--- src/rtl/instr_fetch_unit.sv ---
// Instruction-fetch stage: owns the PC, reads a synchronous RAM and presents
// each fetched word to the core through a valid/ready handshake.
module instr_fetch_unit #(
  parameter int ADDR_W  = 8,
  parameter int DATA_W  = 16,
  parameter int RAM_LAT = 1
) (
  input  logic              clk,
  input  logic              rst_n,
  input  logic              start,
  input  logic [ADDR_W-1:0] start_pc,
  input  logic              redirect,
  input  logic [ADDR_W-1:0] redirect_pc,
  input  logic              halt,
  output logic [ADDR_W-1:0] ram_r_addr,
  input  logic [DATA_W-1:0] ram_r_data,
  output logic [DATA_W-1:0] ir_out,
  output logic [ADDR_W-1:0] ir_pc,
  output logic              ir_valid,
  input  logic              ir_ready,
  output logic              busy
);

  typedef enum logic [1:0] {
    S_IDLE = 2'd0,
    S_REQ  = 2'd1,
    S_WAIT = 2'd2,
    S_HOLD = 2'd3
  } state_t;

  localparam logic [1:0] LAT_LAST = 2'(RAM_LAT - 1);

  state_t              state_q, state_d;
  logic [ADDR_W-1:0]   pc_q, pc_d;
  logic [1:0]          lat_q, lat_d;
  logic [DATA_W-1:0]   ir_out_q, ir_out_d;
  logic [ADDR_W-1:0]   ir_pc_q, ir_pc_d;
  logic                ir_valid_q, ir_valid_d;

  always_ff @(posedge clk) begin
    if (!rst_n) begin
      state_q    <= S_IDLE;
      pc_q       <= '0;
      lat_q      <= '0;
      ir_out_q   <= '0;
      ir_pc_q    <= '0;
      ir_valid_q <= 1'b0;
    end else begin
      state_q    <= state_d;
      pc_q       <= pc_d;
      lat_q      <= lat_d;
      ir_out_q   <= ir_out_d;
      ir_pc_q    <= ir_pc_d;
      ir_valid_q <= ir_valid_d;
    end
  end

  // halt outranks redirect; a HOLD word taken in the same cycle as a redirect
  // has already been consumed, so only the refetch matters here.
  always_comb begin
    state_d    = state_q;
    pc_d       = pc_q;
    lat_d      = lat_q;
    ir_out_d   = ir_out_q;
    ir_pc_d    = ir_pc_q;
    ir_valid_d = ir_valid_q;
    if (halt) begin
      state_d    = S_IDLE;
      ir_valid_d = 1'b0;
    end else if (redirect && (state_q != S_IDLE)) begin
      pc_d       = redirect_pc;
      ir_valid_d = 1'b0;
      lat_d      = '0;
      state_d    = S_REQ;
    end else begin
      case (state_q)
        S_IDLE: begin
          ir_valid_d = 1'b0;
          if (start) begin
            pc_d    = start_pc;
            state_d = S_REQ;
          end
        end
        S_REQ: begin
          lat_d   = '0;
          state_d = S_WAIT;
        end
        S_WAIT: begin
          if (lat_q == LAT_LAST) begin
            ir_out_d   = ram_r_data;
            ir_pc_d    = pc_q;
            pc_d       = pc_q + 1'b1;
            ir_valid_d = 1'b1;
            state_d    = S_HOLD;
          end else begin
            lat_d = lat_q + 1'b1;
          end
        end
        S_HOLD: begin
          if (ir_valid_q && ir_ready) begin
            ir_valid_d = 1'b0;
            state_d    = S_REQ;
          end
        end
        default: state_d = S_IDLE;
      endcase
    end
  end

  assign ram_r_addr = pc_q;
  assign ir_out     = ir_out_q;
  assign ir_pc      = ir_pc_q;
  assign ir_valid   = ir_valid_q;
  assign busy       = (state_q != S_IDLE);

endmodule

--- config.mk ---
export PLATFORM = ihp-sg13g2
export DESIGN_NAME = instr_fetch_unit
export DESIGN_NICKNAME = d
export VERILOG_FILES = /design/src/rtl/instr_fetch_unit.sv
export SDC_FILE = /design/constraint.sdc
export NUM_CORES = 1
export LEC_CHECK = 0
export BUFFER_PORTS_ARGS = -buffer_cell sg13g2_buf_2
export CAP_MARGIN = 20
export CORE_MARGIN = 18
export CORE_UTILIZATION = 52
export DETAILED_ROUTE_END_ITERATION = 16
export PLACE_DENSITY = 0.85
export SLEW_MARGIN = 40
export SYNTH_ARGS = -nofsm -noshare
export SYNTH_HDL_FRONTEND = slang
export SYNTH_SLANG_ARGS = --single-unit
export TNS_END_PERCENT = 50
--- constraint.sdc ---
create_clock -name clk -period 1.2 [get_ports clk]
set_input_delay 0.24 -clock clk [delete_from_list [all_inputs] [get_ports clk]]
set_output_delay 0.24 -clock clk [all_outputs]
set_load 0.02 [all_outputs]
==> metrics.cfg <==
[timing]
period_share_pct=90.9
setup_slack_ns=0.110
setup_tns_ns=0
worst_pin_slew_ns=0.171
drv_slew=0
max_freq_mhz=917
rsz0062_at_grt=false
setup_viol=0
drv_fanout=0
finalHoldViolCount=0
worst_hold_slack_ns=0.245
skew_ns=0.00527
fin_crit_ns=1.09
slew_headroom_pct=93.2

[global_routing]
antenna_found_initial=0
grt_pass1_wl_microns=12600
grt_usage_pct=8.02
grt_max_degree=9
grt_pass1_vias=1979
grt_overflow=0

[finish]
final_layout_size_suffix_gt1_share_pct=26.4
nFillCells=359
syn_to_final_growth_pct=31.0
layout_common_cells=buf_2 (73), dfrbpq_1 (37), tiehi (37)
final_common_cell=buf_2
finalNetCount=385
post-route-util_pct=69.6
antenna-diode-count=0

[placed_design]
place_congestion=0.541
dp_slack_ns=0.0527
io_buffers=71
hpwl_microns=6600

[clocking]
root_buffer=buf_4
cts_tree=built
cts_num_sinks=37
htree_levels=3
clk_path_buf_depth=2
ctsHoldBuffers=0
clk_latency_ns=0.22
path_clk_slew_ns=0.04
cts_buffers=9

[die]
die-area_sq_um=14600
start_util_pct=53.2
taps=0
die_w_microns=121
dieHeight_microns=121
std_cell_rows=22
core_sq_um=7030
io_pins=72

[synthesis]
syn_inst=211
synthMuxAreaShare_pct=13.6
synth_area_sq_um=3730
netlist.area_leader.share_pct=48.5
ys_types=28
synth_simple_gate_area_share_pct=18.8
synth_comb_area_leader=simple AND/OR/NAND/NOR gates
synth-xor-area-share_pct=0.777
ys.flop_type=dfrbpq_1
yosysSeqAreaShare_pct=48.5
yosys_register_bits=37
synth.avg_cell_area_sq_um=17.7
synthTopCellsByArea=dfrbpq_1 (49%), mux2_1 (14%), and2_1 (6.3%)
synth_top_area_cell=dfrbpq_1
ys_warn_count=1
synth_compound_area_share_pct=13.0

[run_status]
outcome=finished clean

[critical_path]
critPathKind=flip-flop to flip-flop
cp_max_fo=7
critPathArrivalTime_ns=1.17
critPathRequiredTime_ns=1.28
critical_path.endpoint_type=flip-flop
start_kind=flip-flop

[routing]
ant_nets=0
highest_layer=Metal4
first_pass_iters=4
wl_metal3_microns=3290
wl_metal2_microns=4450
wire_per_inst_microns=23.1
detail_route.vias_per_cell=5.31
drcViolationCount=0
drt_wl_total_microns=8030
drt_iter0_drc=111
num_vias=1847
metal4_length_microns=294

[min_path]
hold_class=input pin to flip-flop

[power]
p_leak_nw=157
ir_drop_v=0.00257
powerDensity_nw_per_um2=506

[run]
max_cap_violations=0

[where the power goes]
part | switching, W | internal [W]
Clock | 0.000273 | 0.000282
Sequential | 0.0000137 | 0.00169
Combinational | 0.000122 | 0.0000927
Total | 0.000409 | 0.00207
[metal layers]
layer	vias to the layer above	global-route usage [%]
Metal2	783	21.5
Metal4	0	0
Metal1	1008	-
Metal3	56	11.7
Metal5	-	0
[registers in the layout (all words and copies together), names as in the netlist]
register,cells
ir_out,16
lat_q,2
ir_valid,1
state_q,2
ram_r_addr,8
ir_pc,8
[kinds of logic after synthesis]
group	count (synthesis)
compound gates	49
xor+xnor	2
buf+inv	19
flops	37
mux	28
other cells	1
simple gates	75
[worst paths after layout]
path	slack, ns	cells past startpoint	start	endpoint
min	0.25	3	redirect_pc[2]	ram_r_addr[2]$_SDFFE_PN0P_
max	0.11	6	state_q[1]$_SDFFE_PP0P_	ram_r_addr[7]$_SDFFE_PN0P_
max reg2reg	0.11	6	state_q[1]$_SDFFE_PP0P_	ram_r_addr[7]$_SDFFE_PN0P_
min reg2reg	0.31	1	ir_valid$_SDFFE_PP0P_	state_q[1]$_SDFFE_PP0P_
[what timing repair did]
action	in CTS	in global routing
gates resized for setup	0	2
setup buffers	0	0
endpoints found under the setup margin	0	7
[Yosys cell counts, types with 3 or more instances]
| library cell | number |
|---|---|
| dfrbpq_1 | 37 |
| buf_1 | 8 |
| nand2b_1 | 6 |
| a21oi_1 | 18 |
| nor2_1 | 9 |
| and3_1 | 5 |
| nor4_1 | 3 |
| inv_1 | 5 |
| and2_1 | 26 |
| a221oi_1 | 6 |
| buf_8 | 3 |
| o21ai_1 | 22 |
| nand3_1 | 6 |
| nor2_2 | 3 |
| nor3_1 | 3 |
| nand2_1 | 8 |
| mux2_1 | 28 |
[layout make-up]
cell class | instances | area (sq um) | area share [%]
inverters | 6 | 34.5 | 0.705
clock inverters | 3 | 16.3 | 0.334
tie cells | 37 | 269 | 5.49
repair buffers | 102 | 904 | 18.5
multi-input cells | 154 | 1720 | 35.3
clock buffers | 9 | 131 | 2.67
flip-flops and latches | 37 | 1810 | 37.1
[worst max-delay path: stages, from the launching register on]
cell and delay [ns]:
dfrbpq_1 0.20, buf_2 0.12, nand2b_1 0.09, o21ai_1 0.16
or3_2 0.18, o21ai_1 0.08, a221oi_1 0.12
[through the flow]
| stage | std cells | power [W] | cell area, sq um |
|---|---|---|---|
| floorplan | 247 | 0.00184 | 4000 |
| global placement | 336 | 0.00193 | 4740 |
| detailed placement | 336 | 0.00194 | 4740 |
| CTS | 348 | 0.00249 | 4890 |
| global route | 348 | 0.00257 | 4890 |
| finish | 348 | 0.00248 | 4890 |
Power figures use the tool's default switching activity.
